$ cat config.mk
export PLATFORM = asap7
export DESIGN_NAME = cfpga_reg_master_flat
export DESIGN_NICKNAME = d
export VERILOG_FILES = /design/src/rtl/cfpga_reg_master_if.sv /design/src/rtl/cfpga_reg_master.sv /design/src/flat_wrapper.sv
export SDC_FILE = /design/constraint.sdc
export NUM_CORES = 1
export LEC_CHECK = 0
export BUFFER_PORTS_ARGS = -buffer_cell BUFx4_ASAP7_75t_R
export CORE_MARGIN = 1.5
export CORE_UTILIZATION = 46
export CORNER = TC
export CTS_CLUSTER_DIAMETER = 8
export DETAILED_ROUTE_END_ITERATION = 12
export GPL_TIMING_DRIVEN = 1
export MAX_ROUTING_LAYER = M5
export PLACE_DENSITY = 0.76
export SLEW_MARGIN = 10
export SYNTH_ARGS = -nofsm -noshare
export SYNTH_HDL_FRONTEND = slang
export SYNTH_SLANG_ARGS = --single-unit
$ cat constraint.sdc
# times in ps, capacitances in fF
create_clock -name clk -period 630 [get_ports clk]
set_input_delay 31.5 -clock clk [delete_from_list [all_inputs] [get_ports clk]]
set_output_delay 31.5 -clock clk [all_outputs]
set_load 0.5 [all_outputs]
$ cat src/rtl/cfpga_reg_master_if.sv
// Command/response handshake and channel register-link signals of the channel-FPGA
// register initiator.
interface cfpga_reg_master_if;
    logic        cmd_valid;
    logic        cmd_ready;
    logic        cmd_write;
    logic [31:0] cmd_reg;
    logic [31:0] cmd_wdata;

    logic        rsp_valid;
    logic        rsp_ready;
    logic [31:0] rsp_rdata;
    logic        rsp_err;

    logic [31:0] cf_data;
    logic        cf_reg_num_le;
    logic        cf_wr_en;
    logic        cf_rd_en;
    logic [31:0] cf_rdata;
    logic        cf_illegal;

    logic        busy;

    modport master (
        input  cmd_valid, cmd_write, cmd_reg, cmd_wdata, rsp_ready, cf_rdata, cf_illegal,
        output cmd_ready, rsp_valid, rsp_rdata, rsp_err, cf_data, cf_reg_num_le, cf_wr_en,
               cf_rd_en, busy
    );

    modport slave (
        output cmd_valid, cmd_write, cmd_reg, cmd_wdata, rsp_ready, cf_rdata, cf_illegal,
        input  cmd_ready, rsp_valid, rsp_rdata, rsp_err, cf_data, cf_reg_num_le, cf_wr_en,
               cf_rd_en, busy
    );
endinterface

$ cat src/rtl/cfpga_reg_master.sv
// Master-side initiator for the channel-FPGA register link: turns one command into the
// select / write / read strobe sequence and returns a single response.
module cfpga_reg_master #(
    parameter int unsigned RD_LATENCY = 1,
    parameter bit          CACHE_SEL  = 1'b1
) (
    input  logic               clk,
    input  logic               reset,
    cfpga_reg_master_if.master bus_io
);

    typedef enum logic [2:0] {
        StIdle,
        StSel,
        StChk,
        StWr,
        StRd,
        StRwait,
        StResp
    } state_e;

    localparam logic [3:0] RdLat = 4'(RD_LATENCY);

    state_e      state_q, state_d;
    logic        write_q, write_d;
    logic [31:0] reg_q, reg_d;
    logic [31:0] wdata_q, wdata_d;
    logic [31:0] sel_reg_q, sel_reg_d;
    logic        sel_valid_q, sel_valid_d;
    logic [3:0]  cnt_q, cnt_d;

    logic        rsp_valid_q, rsp_valid_d;
    logic [31:0] rsp_rdata_q, rsp_rdata_d;
    logic        rsp_err_q, rsp_err_d;
    logic [31:0] cf_data_q, cf_data_d;
    logic        le_q, le_d;
    logic        wr_q, wr_d;
    logic        rd_q, rd_d;
    logic        cmd_ready_q, cmd_ready_d;
    logic        busy_q, busy_d;

    logic        accept;
    logic        cache_hit;
    logic [31:0] eff_reg;
    logic [31:0] eff_wdata;

    always_comb begin
        accept    = bus_io.cmd_valid && cmd_ready_q;
        cache_hit = CACHE_SEL && sel_valid_q && (bus_io.cmd_reg == sel_reg_q);

        state_d     = state_q;
        write_d     = write_q;
        reg_d       = reg_q;
        wdata_d     = wdata_q;
        sel_reg_d   = sel_reg_q;
        sel_valid_d = sel_valid_q;
        cnt_d       = cnt_q;
        rsp_rdata_d = rsp_rdata_q;
        rsp_err_d   = rsp_err_q;

        case (state_q)
            StIdle: begin
                if (accept) begin
                    write_d = bus_io.cmd_write;
                    reg_d   = bus_io.cmd_reg;
                    wdata_d = bus_io.cmd_wdata;
                    if (cache_hit) begin
                        state_d = bus_io.cmd_write ? StWr : StRd;
                    end else begin
                        state_d = StSel;
                    end
                end
            end
            StSel: begin
                sel_reg_d = reg_q;
                state_d   = StChk;
            end
            StChk: begin
                // cf_illegal now reflects the number latched by the SEL strobe
                if (bus_io.cf_illegal) begin
                    rsp_err_d   = 1'b1;
                    rsp_rdata_d = '0;
                    sel_valid_d = 1'b0;
                    state_d     = StResp;
                end else begin
                    sel_valid_d = 1'b1;
                    state_d     = write_q ? StWr : StRd;
                end
            end
            StWr: begin
                rsp_err_d   = 1'b0;
                rsp_rdata_d = '0;
                state_d     = StResp;
            end
            StRd: begin
                cnt_d   = RdLat;
                state_d = StRwait;
            end
            StRwait: begin
                if (cnt_q <= 4'd1) begin
                    rsp_rdata_d = bus_io.cf_rdata;
                    rsp_err_d   = 1'b0;
                    cnt_d       = '0;
                    state_d     = StResp;
                end else begin
                    cnt_d = cnt_q - 4'd1;
                end
            end
            StResp: begin
                if (bus_io.rsp_ready) begin
                    rsp_rdata_d = '0;
                    rsp_err_d   = 1'b0;
                    state_d     = StIdle;
                end
            end
            default: state_d = StIdle;
        endcase
    end

    // Outputs are registered from the next state so each strobe is high exactly in its state.
    always_comb begin
        eff_reg   = (state_q == StIdle) ? bus_io.cmd_reg : reg_q;
        eff_wdata = (state_q == StIdle) ? bus_io.cmd_wdata : wdata_q;

        le_d        = (state_d == StSel);
        wr_d        = (state_d == StWr);
        rd_d        = (state_d == StRd);
        rsp_valid_d = (state_d == StResp);
        cmd_ready_d = (state_d == StIdle);
        busy_d      = (state_d != StIdle);

        case (state_d)
            StSel:   cf_data_d = eff_reg;
            StWr:    cf_data_d = eff_wdata;
            default: cf_data_d = '0;
        endcase
    end

    always_ff @(posedge clk) begin
        if (reset) begin
            state_q     <= StIdle;
            write_q     <= 1'b0;
            reg_q       <= '0;
            wdata_q     <= '0;
            sel_reg_q   <= '0;
            sel_valid_q <= 1'b0;
            cnt_q       <= '0;
            rsp_valid_q <= 1'b0;
            rsp_rdata_q <= '0;
            rsp_err_q   <= 1'b0;
            cf_data_q   <= '0;
            le_q        <= 1'b0;
            wr_q        <= 1'b0;
            rd_q        <= 1'b0;
            cmd_ready_q <= 1'b1;
            busy_q      <= 1'b0;
        end else begin
            state_q     <= state_d;
            write_q     <= write_d;
            reg_q       <= reg_d;
            wdata_q     <= wdata_d;
            sel_reg_q   <= sel_reg_d;
            sel_valid_q <= sel_valid_d;
            cnt_q       <= cnt_d;
            rsp_valid_q <= rsp_valid_d;
            rsp_rdata_q <= rsp_rdata_d;
            rsp_err_q   <= rsp_err_d;
            cf_data_q   <= cf_data_d;
            le_q        <= le_d;
            wr_q        <= wr_d;
            rd_q        <= rd_d;
            cmd_ready_q <= cmd_ready_d;
            busy_q      <= busy_d;
        end
    end

    assign bus_io.cmd_ready     = cmd_ready_q;
    assign bus_io.rsp_valid     = rsp_valid_q;
    assign bus_io.rsp_rdata     = rsp_rdata_q;
    assign bus_io.rsp_err       = rsp_err_q;
    assign bus_io.cf_data       = cf_data_q;
    assign bus_io.cf_reg_num_le = le_q;
    assign bus_io.cf_wr_en      = wr_q;
    assign bus_io.cf_rd_en      = rd_q;
    assign bus_io.busy          = busy_q;

endmodule
$ cat src/flat_wrapper.sv
// flat-port wrapper written by rule: the top's interface ports become plain ports
module cfpga_reg_master_flat 
#(
    parameter int unsigned RD_LATENCY = 1,
    parameter bit          CACHE_SEL  = 1'b1
)
  (clk, reset, bus_io_cmd_valid, bus_io_cmd_write, bus_io_cmd_reg, bus_io_cmd_wdata, bus_io_rsp_ready, bus_io_cf_rdata, bus_io_cf_illegal, bus_io_cmd_ready, bus_io_rsp_valid, bus_io_rsp_rdata, bus_io_rsp_err, bus_io_cf_data, bus_io_cf_reg_num_le, bus_io_cf_wr_en, bus_io_cf_rd_en, bus_io_busy);
  cfpga_reg_master_if bus_io_i ();
  input  logic clk;
  input  logic reset;
  input wire logic [$bits(bus_io_i.cmd_valid)-1:0] bus_io_cmd_valid;
  input wire logic [$bits(bus_io_i.cmd_write)-1:0] bus_io_cmd_write;
  input wire logic [$bits(bus_io_i.cmd_reg)-1:0] bus_io_cmd_reg;
  input wire logic [$bits(bus_io_i.cmd_wdata)-1:0] bus_io_cmd_wdata;
  input wire logic [$bits(bus_io_i.rsp_ready)-1:0] bus_io_rsp_ready;
  input wire logic [$bits(bus_io_i.cf_rdata)-1:0] bus_io_cf_rdata;
  input wire logic [$bits(bus_io_i.cf_illegal)-1:0] bus_io_cf_illegal;
  output wire logic [$bits(bus_io_i.cmd_ready)-1:0] bus_io_cmd_ready;
  output wire logic [$bits(bus_io_i.rsp_valid)-1:0] bus_io_rsp_valid;
  output wire logic [$bits(bus_io_i.rsp_rdata)-1:0] bus_io_rsp_rdata;
  output wire logic [$bits(bus_io_i.rsp_err)-1:0] bus_io_rsp_err;
  output wire logic [$bits(bus_io_i.cf_data)-1:0] bus_io_cf_data;
  output wire logic [$bits(bus_io_i.cf_reg_num_le)-1:0] bus_io_cf_reg_num_le;
  output wire logic [$bits(bus_io_i.cf_wr_en)-1:0] bus_io_cf_wr_en;
  output wire logic [$bits(bus_io_i.cf_rd_en)-1:0] bus_io_cf_rd_en;
  output wire logic [$bits(bus_io_i.busy)-1:0] bus_io_busy;
  assign bus_io_i.cmd_valid = bus_io_cmd_valid;
  assign bus_io_i.cmd_write = bus_io_cmd_write;
  assign bus_io_i.cmd_reg = bus_io_cmd_reg;
  assign bus_io_i.cmd_wdata = bus_io_cmd_wdata;
  assign bus_io_i.rsp_ready = bus_io_rsp_ready;
  assign bus_io_i.cf_rdata = bus_io_cf_rdata;
  assign bus_io_i.cf_illegal = bus_io_cf_illegal;
  assign bus_io_cmd_ready = bus_io_i.cmd_ready;
  assign bus_io_rsp_valid = bus_io_i.rsp_valid;
  assign bus_io_rsp_rdata = bus_io_i.rsp_rdata;
  assign bus_io_rsp_err = bus_io_i.rsp_err;
  assign bus_io_cf_data = bus_io_i.cf_data;
  assign bus_io_cf_reg_num_le = bus_io_i.cf_reg_num_le;
  assign bus_io_cf_wr_en = bus_io_i.cf_wr_en;
  assign bus_io_cf_rd_en = bus_io_i.cf_rd_en;
  assign bus_io_busy = bus_io_i.busy;
  cfpga_reg_master #(.RD_LATENCY(RD_LATENCY), .CACHE_SEL(CACHE_SEL)) u_core (.clk(clk), .reset(reset), .bus_io(bus_io_i));
endmodule
$ cat asap7_excerpts/config.mk
# From asap7/config.mk (excerpt)
# A value set with ?= is a default, which the design's own settings replace.
export DONT_USE_CELLS          = *x1p*_ASAP7* *xp*_ASAP7*
export DONT_USE_CELLS          += SDF* ICG*
export MIN_ROUTING_LAYER       ?= M2
export MIN_CLK_ROUTING_LAYER   ?= M4
export MAX_ROUTING_LAYER       ?= M7
$ cat asap7_excerpts/tech.lef
# From asap7/lef/asap7_tech_1x_201209.lef (excerpt)
LAYER M2
  TYPE ROUTING ;
  DIRECTION HORIZONTAL ;
  WIDTH 0.018 ;
  PITCH 0.045 0.036 ;
END M2
LAYER M3
  TYPE ROUTING ;
  DIRECTION VERTICAL ;
  PITCH 0.036 ;
  WIDTH 0.018 ;
END M3
LAYER M4
  TYPE ROUTING ;
  DIRECTION HORIZONTAL ;
  PITCH 0.048 ;
  WIDTH 0.024 ;
END M4
LAYER M5
  TYPE ROUTING ;
  DIRECTION VERTICAL ;
  PITCH 0.048 ;
  WIDTH 0.024 ;
END M5
LAYER M6
  TYPE ROUTING ;
  DIRECTION HORIZONTAL ;
  PITCH 0.064 ;
  WIDTH 0.032 ;
END M6
LAYER M7
  TYPE ROUTING ;
  DIRECTION VERTICAL ;
  PITCH 0.064 ;
  WIDTH 0.032 ;
  TYPE ROUTING ;
  DIRECTION VERTICAL ;
END M7
# From asap7/lef/asap7sc7p5t_28_R_1x_220121a.lef (excerpt)
SITE asap7sc7p5t
  CLASS CORE ;
  SIZE 0.054 BY 0.270 ;
END asap7sc7p5t
$ cat asap7_excerpts/setRC.tcl
# From asap7/setRC.tcl (excerpt)
# Resistance in kohm and capacitance in fF, per um of wire. Final timing uses extracted values instead.
set_layer_rc -layer M2 -resistance 4.62311E-02 -capacitance 1.84542E-01
set_layer_rc -layer M3 -resistance 3.63251E-02 -capacitance 1.53955E-01
set_layer_rc -layer M4 -resistance 2.03083E-02 -capacitance 1.89434E-01
set_layer_rc -layer M5 -resistance 1.93005E-02 -capacitance 1.71593E-01
set_layer_rc -layer M6 -resistance 1.18619E-02 -capacitance 1.76146E-01
set_layer_rc -layer M7 -resistance 1.25311E-02 -capacitance 1.47030E-01
set_wire_rc -signal -resistance 3.23151E-02 -capacitance 1.73323E-01
set_wire_rc -clock -resistance 5.13971E-02 -capacitance 1.44549E-01
$ cat asap7_excerpts/cells.lib
/* Excerpt of the cell library that the flow read, with its values unchanged. It holds, for a
   selection of cell families, the type with the most instances after synthesis of the first run. It
   also covers part of the worst setup path after synthesis of the first run. Some of that path's
   arcs have their delay table, in full. The other tables are samples, cut to their first index
   points. Units and nominal conditions, the same in each file, are given once. Other cells,
   attributes and tables are omitted. */
/* asap7/lib/NLDM/asap7sc7p5t_INVBUF_RVT_TT_nldm_220122.lib.gz */
library (asap7sc7p5t_INVBUF_RVT_TT_nldm_211120) {
  delay_model : table_lookup;
  capacitive_load_unit (1,ff);
  leakage_power_unit : "1pW";
  time_unit : "1ps";
  voltage_unit : "1V";
  input_threshold_pct_fall : 50;
  input_threshold_pct_rise : 50;
  nom_temperature : 25;
  nom_voltage : 0.7;
  output_threshold_pct_fall : 50;
  output_threshold_pct_rise : 50;
  slew_lower_threshold_pct_fall : 10;
  slew_lower_threshold_pct_rise : 10;
  slew_upper_threshold_pct_fall : 90;
  slew_upper_threshold_pct_rise : 90;
  operating_conditions (PVT_0P7V_25C) {
    process : 1;
    temperature : 25;
    voltage : 0.7;
  }
  lu_table_template (delay_template_7x7_x1) {
    variable_1 : input_net_transition;
    variable_2 : total_output_net_capacitance;
  }
  cell (BUFx6f_ASAP7_75t_R) {
    area : 0.1458;
    pin (Y) {
      direction : output;
      function : "A";
      max_capacitance : 184.32;
      timing () {
        related_pin : "A";
        timing_sense : positive_unate;
        timing_type : combinational;
        cell_rise (delay_template_7x7_x1) {
          index_1 ("5, 10, 20, 40, 80, 160, 320");
          index_2 ("2.88, 5.76, 11.52, 23.04, 46.08, 92.16, 184.32");
          values ( \
            "14.6889, 17.1104, 21.3629, 29.3102, 44.8283, 75.684, 137.297", \
            "16.4199, 18.8364, 23.095, 31.0416, 46.5694, 77.4367, 139.047", \
            "19.7255, 22.1322, 26.3731, 34.3126, 49.7557, 80.5637, 142.182", \
            "24.7103, 27.1907, 31.4782, 39.4574, 54.9336, 85.8037, 147.427", \
            "31.5073, 34.1041, 38.4662, 46.4557, 61.9693, 92.7839, 154.335", \
            "40.4254, 43.3018, 47.886, 55.9021, 71.342, 102.21, 164.215", \
            "51.7087, 55.0676, 60.1395, 68.4044, 83.7605, 114.497, 176.085" \
          );
        }
      }
    }
    pin (A) {
      direction : input;
      capacitance : 1.20287;
    }
  }
  cell (INVx1_ASAP7_75t_R) {
    area : 0.04374;
    leakage_power () {
      value : 51.1588;
    }
    pin (Y) {
      direction : output;
      function : "!A";
      max_capacitance : 46.08;
    }
    pin (A) {
      direction : input;
      capacitance : 0.619928;
    }
  }
}
/* asap7/lib/NLDM/asap7sc7p5t_OA_RVT_TT_nldm_211120.lib.gz */
library (asap7sc7p5t_OA_RVT_TT_nldm_211120) {
  lu_table_template (delay_template_7x7_x1) {
    variable_1 : input_net_transition;
    variable_2 : total_output_net_capacitance;
  }
  cell (OA211x2_ASAP7_75t_R) {
    area : 0.11664;
    leakage_power () {
      value : 158.446;
    }
    pin (Y) {
      direction : output;
      function : "(A1 * B * C) + (A2 * B * C)";
      max_capacitance : 92.16;
    }
    pin (A1) {
      direction : input;
      capacitance : 0.488092;
    }
    pin (A2) {
      direction : input;
      capacitance : 0.516908;
    }
    pin (B) {
      direction : input;
      capacitance : 0.393812;
    }
    pin (C) {
      direction : input;
      capacitance : 0.404454;
    }
  }
  cell (OAI21x1_ASAP7_75t_R) {
    area : 0.11664;
    pin (Y) {
      direction : output;
      function : "(!A1 * !A2) + (!B)";
      max_capacitance : 46.08;
      timing () {
        related_pin : "A1";
        timing_sense : negative_unate;
        timing_type : combinational;
        cell_rise (delay_template_7x7_x1) {
          index_1 ("5, 10, 20, 40, 80, 160, 320");
          index_2 ("0.72, 1.44, 2.88, 5.76, 11.52, 23.04, 46.08");
          values ( \
            "10.3316, 13.1814, 18.8372, 30.0249, 52.3277, 96.8692, 185.869", \
            "11.8486, 14.727, 20.4185, 31.5702, 53.9106, 98.4307, 187.404", \
            "14.9952, 18.023, 23.7343, 34.8714, 57.1136, 101.681, 190.586", \
            "19.4931, 23.4895, 30.292, 41.7025, 63.7443, 108.134, 197.146", \
            "25.6414, 30.8957, 39.9554, 54.438, 77.4349, 121.961, 210.727", \
            "34.0132, 41.0289, 53.0984, 72.1754, 102.44, 149.52, 238.686", \
            "46.4748, 55.475, 71.1027, 96.6761, 136.315, 198.535, 293.891" \
          );
        }
      }
    }
    pin (A1) {
      direction : input;
      capacitance : 1.1124;
    }
    pin (A2) {
      direction : input;
      capacitance : 0.952497;
    }
    pin (B) {
      direction : input;
      capacitance : 1.25069;
    }
  }
}
/* asap7/lib/NLDM/asap7sc7p5t_SEQ_RVT_TT_nldm_220123.lib */
library (asap7sc7p5t_SEQ_RVT_TT_nldm_220123) {
  power_lut_template (passive_power_template_7x1) {
    variable_1 : input_transition_time;
  }
  cell (DFFHQNx1_ASAP7_75t_R) {
    area : 0.2916;
    leakage_power () {
      value : 229.737;
    }
    pin (QN) {
      direction : output;
      function : "IQN";
      max_capacitance : 46.08;
    }
    pin (CLK) {
      direction : input;
      capacitance : 0.474736;
      internal_power () {
        when : "(!D * !QN)";
        fall_power (passive_power_template_7x1) {
          index_1 ("5, 10, 20");
          values ( \
            "0.573837, 0.570405, 0.564506" \
          );
        }
      }
    }
    pin (D) {
      direction : input;
      capacitance : 0.558822;
    }
    ff (IQN,IQNN) {
      clocked_on : "CLK";
      next_state : "!D";
    }
  }
}
/* asap7/lib/NLDM/asap7sc7p5t_SIMPLE_RVT_TT_nldm_211120.lib.gz */
library (asap7sc7p5t_SIMPLE_RVT_TT_nldm_211120) {
  lu_table_template (delay_template_7x7_x1) {
    variable_1 : input_net_transition;
    variable_2 : total_output_net_capacitance;
  }
  power_lut_template (power_template_7x7_x1) {
    variable_1 : input_transition_time;
    variable_2 : total_output_net_capacitance;
  }
  cell (NAND2x1_ASAP7_75t_R) {
    area : 0.08748;
    leakage_power () {
      value : 91.2355;
    }
    pin (Y) {
      direction : output;
      function : "(!A) + (!B)";
      max_capacitance : 46.08;
      internal_power () {
        related_pin : "B";
        rise_power (power_template_7x7_x1) {
          index_1 ("5, 10");
          index_2 ("0.72, 1.44");
          values ( \
            "0.193895, 0.201608", \
            "0.186267, 0.19231" \
          );
        }
      }
    }
    pin (A) {
      direction : input;
      capacitance : 0.990183;
    }
    pin (B) {
      direction : input;
      capacitance : 0.990331;
    }
  }
  cell (OR4x1_ASAP7_75t_R) {
    area : 0.10206;
    pin (Y) {
      direction : output;
      function : "(A) + (B) + (C) + (D)";
      max_capacitance : 46.08;
      timing () {
        related_pin : "B";
        timing_sense : positive_unate;
        timing_type : combinational;
        cell_fall (delay_template_7x7_x1) {
          index_1 ("5, 10, 20, 40, 80, 160, 320");
          index_2 ("0.72, 1.44, 2.88, 5.76, 11.52, 23.04, 46.08");
          values ( \
            "34.338, 38.4063, 45.0185, 56.0514, 75.7499, 113.464, 188.187", \
            "35.3552, 39.434, 46.0291, 57.0658, 76.7878, 114.492, 189.221", \
            "37.5363, 41.6042, 48.1986, 59.2439, 78.9521, 116.69, 191.4", \
            "42.1769, 46.2311, 52.866, 63.899, 83.5631, 121.275, 196.013", \
            "49.3899, 53.6617, 60.4896, 71.8317, 91.7006, 129.451, 204.191", \
            "60.6361, 65.0833, 72.185, 83.6649, 103.801, 142.077, 216.887", \
            "78.3083, 83.2131, 90.7215, 102.581, 122.955, 161.18, 236.412" \
          );
        }
      }
    }
    pin (A) {
      direction : input;
      capacitance : 0.596175;
    }
    pin (B) {
      direction : input;
      capacitance : 0.551855;
    }
    pin (C) {
      direction : input;
      capacitance : 0.547777;
    }
    pin (D) {
      direction : input;
      capacitance : 0.567232;
    }
  }
}
### The excerpt's cells in the synthesized netlist of the first run

Cells by type:

| library cell | number | area (µm²) |
|---|---|---|
| DFFHQNx1 | 176 | 51.322 |
| INVx1 | 153 | 6.692 |
| NAND2x1 | 136 | 11.897 |
| OA211x2 | 100 | 11.664 |
| OR4x1 | 10 | 1.021 |
| BUFx6f | 9 | 1.312 |
| OAI21x1 | 2 | 0.233 |
| types not in the excerpt (24) | 375 | 37.062 |
| all cells | 961 | 121.204 |

### Cell delays on the worst setup path before layout of the first run

OpenSTA, ideal clock, no wires.

| start of the path | value |
|---|---|
| kind | register -> register |
| launch clock arrival | 0.0 ps |

Arcs:

| library cell | arc | edges | slew at the input (ps) | fanout | load (fF) | arc delay (ps) |
|---|---|---|---|---|---|---|
| DFFHQNx1 | CLK to QN | rise to rise | 0.0 | 2 | 1.56 | 50.7 |
| XNOR2x2 | B to Y | rise to fall | 25.8 | 1 | 0.55 | 37.1 |
| OR4x1 | B to Y | fall to fall | 9.0 | 2 | 1.07 | 37.1 |
| OR4x1 | B to Y | fall to fall | 16.6 | 1 | 0.57 | 35.9 |
| OR4x2 | D to Y | fall to fall | 12.9 | 4 | 3.45 | 53.2 |
| OAI21x1 | A1 to Y | fall to rise | 24.6 | 6 | 4.86 | 32.9 |
| BUFx6f | A to Y | rise to rise | 50.3 | 10 | 4.28 | 27.7 |
| AO32x2 | A2 to Y | rise to rise | 12.0 | 1 | 0.56 | 26.9 |

| at the end point | value |
|---|---|
| arrival | 301.6 ps |
| required time | 609.6 ps |
| setup slack | 308.0 ps |

==> impl_metrics.tcl, run 1 <==
set metrics [dict create \
    wirelength_mm 2.67 \
    endpoint_kind "flip-flop" \
    syn_inst 961 \
    post_cts_resized 0 \
    crit_arrival_ps 477 \
    synth-xor-area-share_pct 3.04 \
    clock-sinks 176 \
    min_path_type "in -> reg" \
    hpwlAfterDp_mm 1.76 \
    track_usage_pct 11.1 \
    dr.pass1.iters 4 \
    h-tree-depth 4 \
    clkTransAtPathRegs_ps 18 \
    netlist_area_um2 121 \
    avgRoutedWirePerCell_um 1.93 \
    cp.required_ps 697 \
    irDropWorstVdd_mv 4.10 \
    final-max-slew-violation-count 0 \
    ys_types 31 \
    p_leak_nw 145 \
    synth_comb_area_leader "compound AO/OA/AOI/OAI gates" \
    maxCapViolations 0 \
    timing.fmax_mhz 2440 \
    num_rows 59 \
    clock-root-buffer "BUFx4" \
    layout_commonest_cell "DFFHQNx1" \
    grt_pass1_vias 8617 \
    setup-violations-final 0 \
    drt_iter0_markers 312 \
    syn-num-nets 1063 \
    area_growth_pct 29.3 \
    critical_path_class "reg -> reg" \
    die_h_um 19.2 \
    fin_skew_ps 7.03 \
    fin_crit_ps 410 \
    syn_avg_cell_area_um2 0.126 \
    drive_gt1_share_pct 42.5 \
    gr-max-usage-layer "M2" \
    critPathMaxFanout 37 \
    p_per_area_nw_per_um2 6830 \
    layout_common_cells "176 x DFFHQNx1, 173 x BUFx4, 165 x BUFx2" \
    yosysWarnings 1 \
    use_m4_pct 2.68 \
    gp_congestion 0.600 \
    synth_compound_area_share_pct 23.8 \
    post-route-period-util_pct 65.1 \
    cts_buffers 17 \
    synthAdderAreaFrac_pct 0 \
    tightest_slew_ps 258 \
    report.final.hold_viol_count 0 \
    rsz0062_at_grt "no" \
    grt_pass1_wl_mm 4.14 \
    relSlewSlack_pct 19.2 \
    grt_max_degree 132 \
    dp.cells 1183 \
    fp.dieW_um 19.2 \
    start_util_pct 47.0 \
    grt_overflow_total 0 \
    viasPerCell 6.70 \
    antenna_cells 0 \
    routed-via-count 9246 \
    min_path_cells 3 \
    nets 1352 \
    gr-usage-m2_pct 19.6 \
    cts_tree "done" \
    ios 173 \
    synth-simple-area-share_pct 20.3 \
    worstSetupStartpointType "flip-flop" \
    status "finished clean" \
    cts_buffer_depth 2 \
    cts_setup_buffers 0 \
    yosysSeqAreaShare_pct 42.3 \
    setup_tns_ps 0 \
    ant_nets 0 \
    drc 0 \
    die_area_um2 370 \
    synth.ff_latch_count 176 \
    clock_latency_ps 86 \
    port_buffers 172 \
    core_area_um2 258 \
    reg2reg_depth 7 \
    use_m3_pct 16.2 \
    holdBufCountCts 132 \
    finalNonFillerCells 1381 \
]
==> synthesized netlist by cell type, drive strengths merged <==
master	count	area, µm²
AOI221	1	0.204
NAND2	136	11.9
AO22	3	0.394
XNOR2	22	3.69
AO21	70	6.12
OR5	2	0.233
AO32	32	4.16
BUF	75	6.14
AOI21	34	3.97
AOI211	2	0.350
AND4	1	0.102
OR3	41	3.59
OR4	11	1.14
AO221	2	0.292
OA21	8	0.816
INV	153	6.69
AO222	1	0.175
NOR2	68	5.95
OR2	2	0.175
DFFHQN	176	51.3
OAI21	2	0.233
NOR3	1	0.160
AND2	7	0.612
AND3	8	0.700
OA211	100	11.7
OAI22	3	0.437
==> critical path, cell delays in order (launching register included) <==
cell and delay (ps):
DFFHQNx1 79, INVx1 36, OR3x1 35, BUFx3 46
OA21x2 81, BUFx6f 55, OR3x1 38, AOI21x1 13
==> final timing paths <==
| check | slack, ps | from | to |
|---|---|---|---|
| setup reg to reg | 220 | u_core.state_q[1] | u_core.bus_io.rsp_rdata[27] |
| hold / removal | 4 | bus_io_cmd_reg[11] | u_core.reg_q[11] |
| setup / recovery | 220 | u_core.state_q[1] | u_core.bus_io.rsp_rdata[27] |
| hold reg to reg | 54 | u_core.cnt_q[3] | u_core.cnt_q[3] |
==> metrics by stage <==
step / worst slack [ps] / hold slack, ps / total power [mW] / utilization, % / area (µm²)
6_report: 220 / 4.04 / 1.07 / 60.7 / 157
5_1_grt: 205 / 0.0197 / 1.10 / 60.7 / 157
4_1_cts: 220 / 0.00123 / 1.06 / 59.6 / 154
3_5_place_dp: 225 / 53.3 / 0.737 / 53.0 / 137
3_3_place_gp: 228 / 54.3 / 0.734 / 53.0 / 137
2_1_floorplan: 308 / 46.3 / 0.690 / - / 121
==> layer usage <==
layer / wire [µm] / vias to the layer above
M7: 0 / -
M6: 0 / 0
M5: 143 / 0
M4: 233 / 126
M3: 1260 / 514
M2: 1040 / 4856
M1: - / 3750
==> layout make-up <==
cell class / count / area, µm²
inverter: 153 / 6.71
clock inverter: 12 / 2.70
sequential: 176 / 51.3
multi-input combinational: 557 / 57.1
timing repair buffer: 345 / 30.8
tap: 118 / 3.44
fill: 1274 / 101
clock buffer: 20 / 4.68
==> flip-flops by register name (all words and copies together), names as in the netlist, 3 cells and up <==
| register | flops |
|---|---|
| u_core.bus_io.cf_data | 32 |
| u_core.bus_io.rsp_rdata | 32 |
| u_core.cnt_q | 4 |
| u_core.reg_q | 32 |
| u_core.sel_reg_q | 32 |
| u_core.state_q | 3 |
| u_core.wdata_q | 32 |
==> logic make-up (layout without fill, tap and decap cells) <==
kind of cell,Yosys count,in the layout
simple gates,277,277
xor+xnor,22,22
compound gates,258,258
flops,176,176
buf+inv,228,530
==> power by group <==
part / switching, mW / internal [mW]
clock: 0.148 / 0.173
sequential: 0.0391 / 0.408
combinational: 0.147 / 0.156
Power figures use the tool's default switching activity.
==> run 2, diff against run 1 <==
==> constraint.sdc (replaced) <==
# times in ps, capacitances in fF
create_clock -name clk -period 400 [get_ports clk]
set_input_delay 20 -clock clk [delete_from_list [all_inputs] [get_ports clk]]
set_output_delay 20 -clock clk [all_outputs]
set_load 0.5 [all_outputs]
==> run 2 against run 1 <==
  * Wire length rose by 5.4%
  * Combinational power increased by 63%
  * Fmax is 2.7% higher
  * Utilization rose by 1.5 points
  * Flip-flop and latch count stayed put
  * Via count up 4.0%
  * Clock-buffer cell count shrank 1
  * Clock skew decreased by 0.73 ps
  * Critical path depth unchanged
  * Worst hold slack got worse by 0.76 ps
  * Highest routed layer unchanged
==> impl_metrics.tcl, run 2 (synthesis gave the netlist of run 1 again) <==
set metrics [dict create \
    status "finished clean" \
    relSlewSlack_pct 19.7 \
    hpwlAfterDp_mm 1.80 \
    fin_crit_ps 399 \
    irDropWorstVdd_mv 7.83 \
    critPathSlowestCell "DFFHQNx1" \
    crit_top_cell "BUFx24" \
    cp.required_ps 482 \
    fillers 1266 \
    final_core_util_pct 62.2 \
    endpoint_kind "flip-flop" \
    grt_pass1_wl_mm 4.41 \
    p_leak_nw 150 \
    port_buffers 172 \
    viasPerCell 6.71 \
    p_sw_share_pct 32.0 \
    place_area_um2 138 \
    grt_overflow_total 0 \
    drt_iter0_markers 263 \
    cp_cell_sequence "AND3x1 -> BUFx24 -> BUFx24 -> NOR2x1 -> AO21x1 -> AO32x2 -> BUFx2" \
    seqPwrFrac_pct 42.2 \
    post-route-period-util_pct 99.9 \
    crit_arrival_ps 482 \
    num_rows 59 \
    slowest_delay_ps 83 \
    antenna_cells 0 \
    avgRoutedWirePerCell_um 1.96 \
    drive_gt1_share_pct 44.8 \
    worstSetupStartpointType "flip-flop" \
    h-tree-depth 4 \
    die_h_um 19.2 \
    p_per_area_nw_per_um2 10400 \
    clkPwrFrac_pct 28.1 \
    final_area_um2 161 \
    clock-root-buffer "BUFx4" \
    nets 1404 \
    layout_commonest_cell "BUFx2" \
    post_cts_resized 0 \
    start_util_pct 47.0 \
    critical_path_class "reg -> reg" \
    min_path_type "in -> reg" \
    core_area_um2 258 \
    layout_common_cells "213 x BUFx2, 176 x DFFHQNx1, 173 x BUFx4" \
    ant_nets 0 \
    maxCapViolations 0 \
    fin_skew_ps 6.30 \
    p_int_mw 1.14 \
    clock_latency_ps 87 \
    final-max-slew-violation-count 0 \
    clock-sinks 176 \
    p_sw_uw 535 \
    power_frac_comb_pct 29.6 \
    track_usage_pct 11.8 \
    drc 0 \
    grt_max_degree 129 \
    cts_buffer_depth 2 \
    min_from "bus_io_cmd_reg[1]" \
    timing.fmax_mhz 2500 \
    fp.dieW_um 19.2 \
    area_growth_pct 32.5 \
    wirelength_mm 2.81 \
    die_area_um2 370 \
    gp_congestion 0.589 \
    r2r-start "u_core.state_q[2]" \
    grt_pass1_vias 9100 \
    cts_buffers 17 \
    report.final.hold_viol_count 0 \
    ios 173 \
    critPathMaxFanout 106 \
    routed-via-count 9617 \
    clkTransAtPathRegs_ps 19 \
    tightest_slew_ps 257 \
    cts_tree "done" \
    setup-violations-final 0 \
    cp-startpoint "u_core.state_q[2]" \
    dr.pass1.iters 4 \
]
[run 2: path summary, 6_finish.rpt]
kind	endpoint	slack (ps)	cells past startpoint
worst max-delay path	u_core.bus_io.cf_data[15]	0.5	7
worst min-delay path	u_core.bus_io.cf_data[1]	3	4
worst max register to register	u_core.bus_io.cf_data[15]	0.5	7
worst min register to register	u_core.cnt_q[3]	53	1
[run 2: layout make-up]
class                      count  area, µm²  area share [%]
clock inverter                13       2.67            1.66
tap                          118       3.44            2.14
sequential                   176       51.3            32.0
multi-input combinational    557       57.1            35.5
inverter                     153       6.71            4.18
timing repair buffer         397       35.4            22.0
clock buffer                  19       4.01            2.50
[run 2: metrics by stage]
| step | setup slack [ps] | TNS (ps) | instances | hold slack [ps] | total power [mW] |
|---|---|---|---|---|---|
| finish | 0.526 | 0 | 1433 | 3.29 | 1.67 |
| CTS | 45.5 | 0 | 1416 | 0.0867 | 1.65 |
| detailed placement | 50.8 | 0 | 1187 | 53.5 | 1.17 |
| global placement | 55.5 | 0 | 1187 | 52.8 | 1.16 |
| global route | -5.56 | -5.56 | 1433 | 0.195 | 1.72 |
| floorplan | 78.0 | 0 | 961 | 34.8 | 1.09 |
[run 2: worst max-delay path, delay by kind of cell, from the launching register on]
family / cells / cell delay, ps
buffers and inverters: 3 / 86
AOI/OAI and AO/OA: 2 / 65
DFF: 1 / 83
and+or+nand+nor: 2 / 78
[run 2: what timing repair did]
| item | CTS | global route |
|---|---|---|
| hold buffers | 197 | 16 |
| setup buffers | 0 | 0 |
| hold endpoints to repair | 136 | 15 |
[run 2: routing by layer]
layer / global-route usage (%) / wire (µm) / vias up
M7: - / 0 / -
M6: - / 0 / 0
M5: 2.69 / 126 / 0
M4: 2.84 / 251 / 117
M3: 17.7 / 1350 / 519
M2: 21.2 / 1090 / 5128
M1: - / - / 3853
[run 2: power groups by stage]
stage / sequential, mW / combinational, mW / clock [mW]
4_1_cts: 0.705 / 0.478 / 0.472
6_report: 0.705 / 0.495 / 0.470
3_5_place_dp: 0.724 / 0.442 / 0
5_1_grt: 0.709 / 0.521 / 0.489
3_3_place_gp: 0.723 / 0.439 / 0
2_1_floorplan: 0.715 / 0.371 / 0
==> run 3, diff against run 2 <==
--- a/config.mk
+++ b/config.mk
@@ -5,10 +5,12 @@
 export SDC_FILE = /design/constraint.sdc
 export NUM_CORES = 1
 export LEC_CHECK = 0
+export ABC_AREA = 1
 export BUFFER_PORTS_ARGS = -buffer_cell BUFx4_ASAP7_75t_R
 export CORE_MARGIN = 1.5
 export CORE_UTILIZATION = 46
 export CORNER = TC
+export CTS_BUF_LIST = BUFx8_ASAP7_75t_R
 export CTS_CLUSTER_DIAMETER = 8
 export DETAILED_ROUTE_END_ITERATION = 12
 export GPL_TIMING_DRIVEN = 1
==> run 3 against run 2 <==
  * The flow now finishes with violations (max-slew violations)
  * Via count up 2.9%
  * Die area up 10%
  * Setup slack better by 14 ps
  * Largest power group is now combinational cells
  * Fmax up 3.6%
  * Critical endpoint is now u_core.bus_io.cf_data[20]
==> impl_metrics.tcl, run 3 <==
set metrics [dict create \
    status "finished, violations left" \
    violations "max-slew violations" \
    setup_tns_ps 0 \
    p_int_mw 1.76 \
    netlist_top_cells_count "204 x NAND2x1, 176 x DFFHQNx1, 129 x INVx1, 107 x AO21x1, 107 x NOR2x1" \
    yosys.area.top_type "DFFHQNx1" \
    cts_tree "done" \
    wl_m2_mm 1.28 \
    netlist_area_um2 136 \
    synth_compound_area_share_pct 20.1 \
    clock-root-buffer "BUFx8" \
    holdBufCountCts 98 \
    seqPwrFrac_pct 33.6 \
    top_layer "M5" \
    avgRoutedWirePerCell_um 1.99 \
    p_leak_nw 146 \
    power_mw 3.05 \
    antenna_cells 0 \
    fin_crit_ps 386 \
    h-tree-depth 4 \
    cts_buffer_depth 2 \
    track_usage_pct 11.2 \
    clock-sinks 176 \
    drive_gt1_share_pct 35.0 \
    maxCapViolations 0 \
    grt_pass1_wl_mm 4.59 \
    post_cts_resized 0 \
    viasPerCell 6.74 \
    dr_wl_m4_um 210 \
    async_reset_ff_share_pct 0 \
    ant_nets 0 \
    fin_skew_ps 6.66 \
    cts_buffers 17 \
    endpoint_kind "flip-flop" \
    setup-violations-final 0 \
    synth_comb_area_leader "simple AND/OR/NAND/NOR gates" \
    timing.fmax_mhz 2590 \
    nets 1432 \
    crit_arrival_ps 443 \
    p_per_area_nw_per_um2 18400 \
    final-max-slew-violation-count 42 \
    report.final.hold_viol_count 0 \
    synth.most_common_cell "NAND2x1" \
    hpwlAfterDp_mm 2.06 \
    post-route-period-util_pct 96.4 \
    relSlewSlack_pct -4.47 \
    die_h_um 20.2 \
    drt_iter0_markers 264 \
    grt_max_degree 129 \
    synth.ff_latch_count 176 \
    drc 0 \
    wirelength_mm 2.92 \
    dp.cells 1339 \
    cts_setup_buffers 0 \
    clkPwrFrac_pct 12.7 \
    syn_inst 1100 \
    ys.flop_type "DFFHQNx1" \
    syn-num-nets 1202 \
    critPathTopFamily "simple AND/OR/NAND/NOR gates" \
    critPathMaxFanout 35 \
    synth-xor-area-share_pct 2.59 \
    p_sw_share_pct 42.4 \
    syn_avg_cell_area_um2 0.124 \
    finalNonFillerCells 1469 \
    routed-via-count 9897 \
    clkTransAtPathRegs_ps 23 \
    grt_pass1_vias 9145 \
    p_sw_mw 1.29 \
    cp_cell_sequence "AND3x1 -> AND3x2 -> INVx4 -> OAI21x1 -> NOR2x2 -> BUFx6f -> NAND3x1 -> AOI21x1" \
    dr_wl_m3_mm 1.32 \
    die_area_um2 409 \
    fillers 1476 \
    synth.top_cell.area_share_pct 37.7 \
    num_rows 63 \
    start_util_pct 46.7 \
    critPathSlowestCell "DFFHQNx1" \
    yosysWarnings 1 \
    port_buffers 172 \
    slowest_delay_ps 82 \
    layout_common_cells "204 x NAND2x1, 176 x DFFHQNx1, 172 x BUFx4" \
    ios 173 \
    worstSetupStartpointType "flip-flop" \
    core_area_um2 292 \
    fp.dieW_um 20.2 \
    clock_latency_ps 67 \
    rsz0062_at_grt "no" \
    critical_path_class "reg -> reg" \
    synthTopCellsByArea "DFFHQNx1 38%, NAND2x1 13%, OA211x2 8.3%" \
    ys_types 31 \
    crit_buf_inv 2 \
    min_path_type "in -> reg" \
    synth-simple-area-share_pct 30.7 \
    tightest_slew_ps 334 \
    grt_overflow_total 0 \
    synthAdderAreaFrac_pct 0 \
    gp_congestion 0.607 \
    irDropWorstVdd_mv 10.1 \
    dr.pass1.iters 4 \
    area_growth_pct 21.8 \
    layout_commonest_cell "NAND2x1" \
    yosysSeqAreaShare_pct 37.7 \
    cp.required_ps 457 \
    power_frac_comb_pct 53.7 \
]
==> run 3: changes by cell type after synthesis, sizes merged, moves of 7 or more <==
cell / change
NAND2: +69
NAND3: +43
AND3: +40
NOR2: +40
AO21: +37
OR3: -37
AO32: -32
INV: -18
XNOR2: -12
XOR2: +12
OR4: -10
NOR3: +7
OAI21: +7
==> run 3: stage by stage <==
stage | setup slack [ps] | util (%) | instance area, µm² | hold WS (ps)
after CTS | 27.5 | 56.8 | 166 | 6.90
after floorplan | 88.0 | - | 136 | 39.4
after global placement | 42.6 | 52.6 | 154 | 48.6
after detailed placement | 36.0 | 52.6 | 154 | 48.5
after global routing | 9.00 | 56.8 | 166 | 5.44
final | 14.4 | 56.8 | 166 | 8.87
==> run 3: final cells by class <==
type	count	area [µm²]	share of cell area, %
inverter	135	6.07	3.65
sequential	176	51.3	30.9
clock buffer	19	3.32	2.00
clock inverter	13	1.90	1.14
multi-input combinational	714	72.8	43.9
timing repair buffer	286	26.9	16.2
tap	126	3.67	2.21
==> run 3: tightest hold or removal path, delay by kind of cell <==
kind | cells | cell delay (ps)
buffers and inverters | 2 | 40
AOI/OAI and AO/OA | 1 | 31
==> run 3: logic make-up after synthesis <==
family / count (synthesis)
and+or+nand+nor: 431
DFF: 176
AOI/OAI and AO/OA: 261
buffers and inverters: 210
xor gates and xnor gates: 22
==> run 3: final timing paths <==
path	slack, ps	from	depth (start not counted)	to
worst max-delay path	14	u_core.state_q[1]	8	u_core.bus_io.cf_data[20]
worst min-delay path	9	bus_io_cmd_reg[5]	3	u_core.reg_q[5]
worst max register to register	14	u_core.state_q[1]	8	u_core.bus_io.cf_data[20]
worst min register to register	65	u_core.cnt_q[3]	2	u_core.cnt_q[3]
==> run 3: power by group through the flow <==
stage | clock, mW | sequential, mW | combinational, mW
after global routing | 0.406 | 1.04 | 1.71
after detailed placement | 0 | 1.05 | 1.60
final | 0.387 | 1.03 | 1.64
after CTS | 0.391 | 1.03 | 1.63
after floorplan | 0 | 1.03 | 1.40
after global placement | 0 | 1.05 | 1.59
==> run 3: per-layer routing <==
| layer | track usage, % | vias to the layer above |
|---|---|---|
| M1 | - | 4028 |
| M2 | 21.6 | 5270 |
| M3 | 16.0 | 487 |
| M4 | 2.07 | 112 |
| M5 | 2.54 | 0 |
| M6 | - | 0 |
| M7 | - | - |
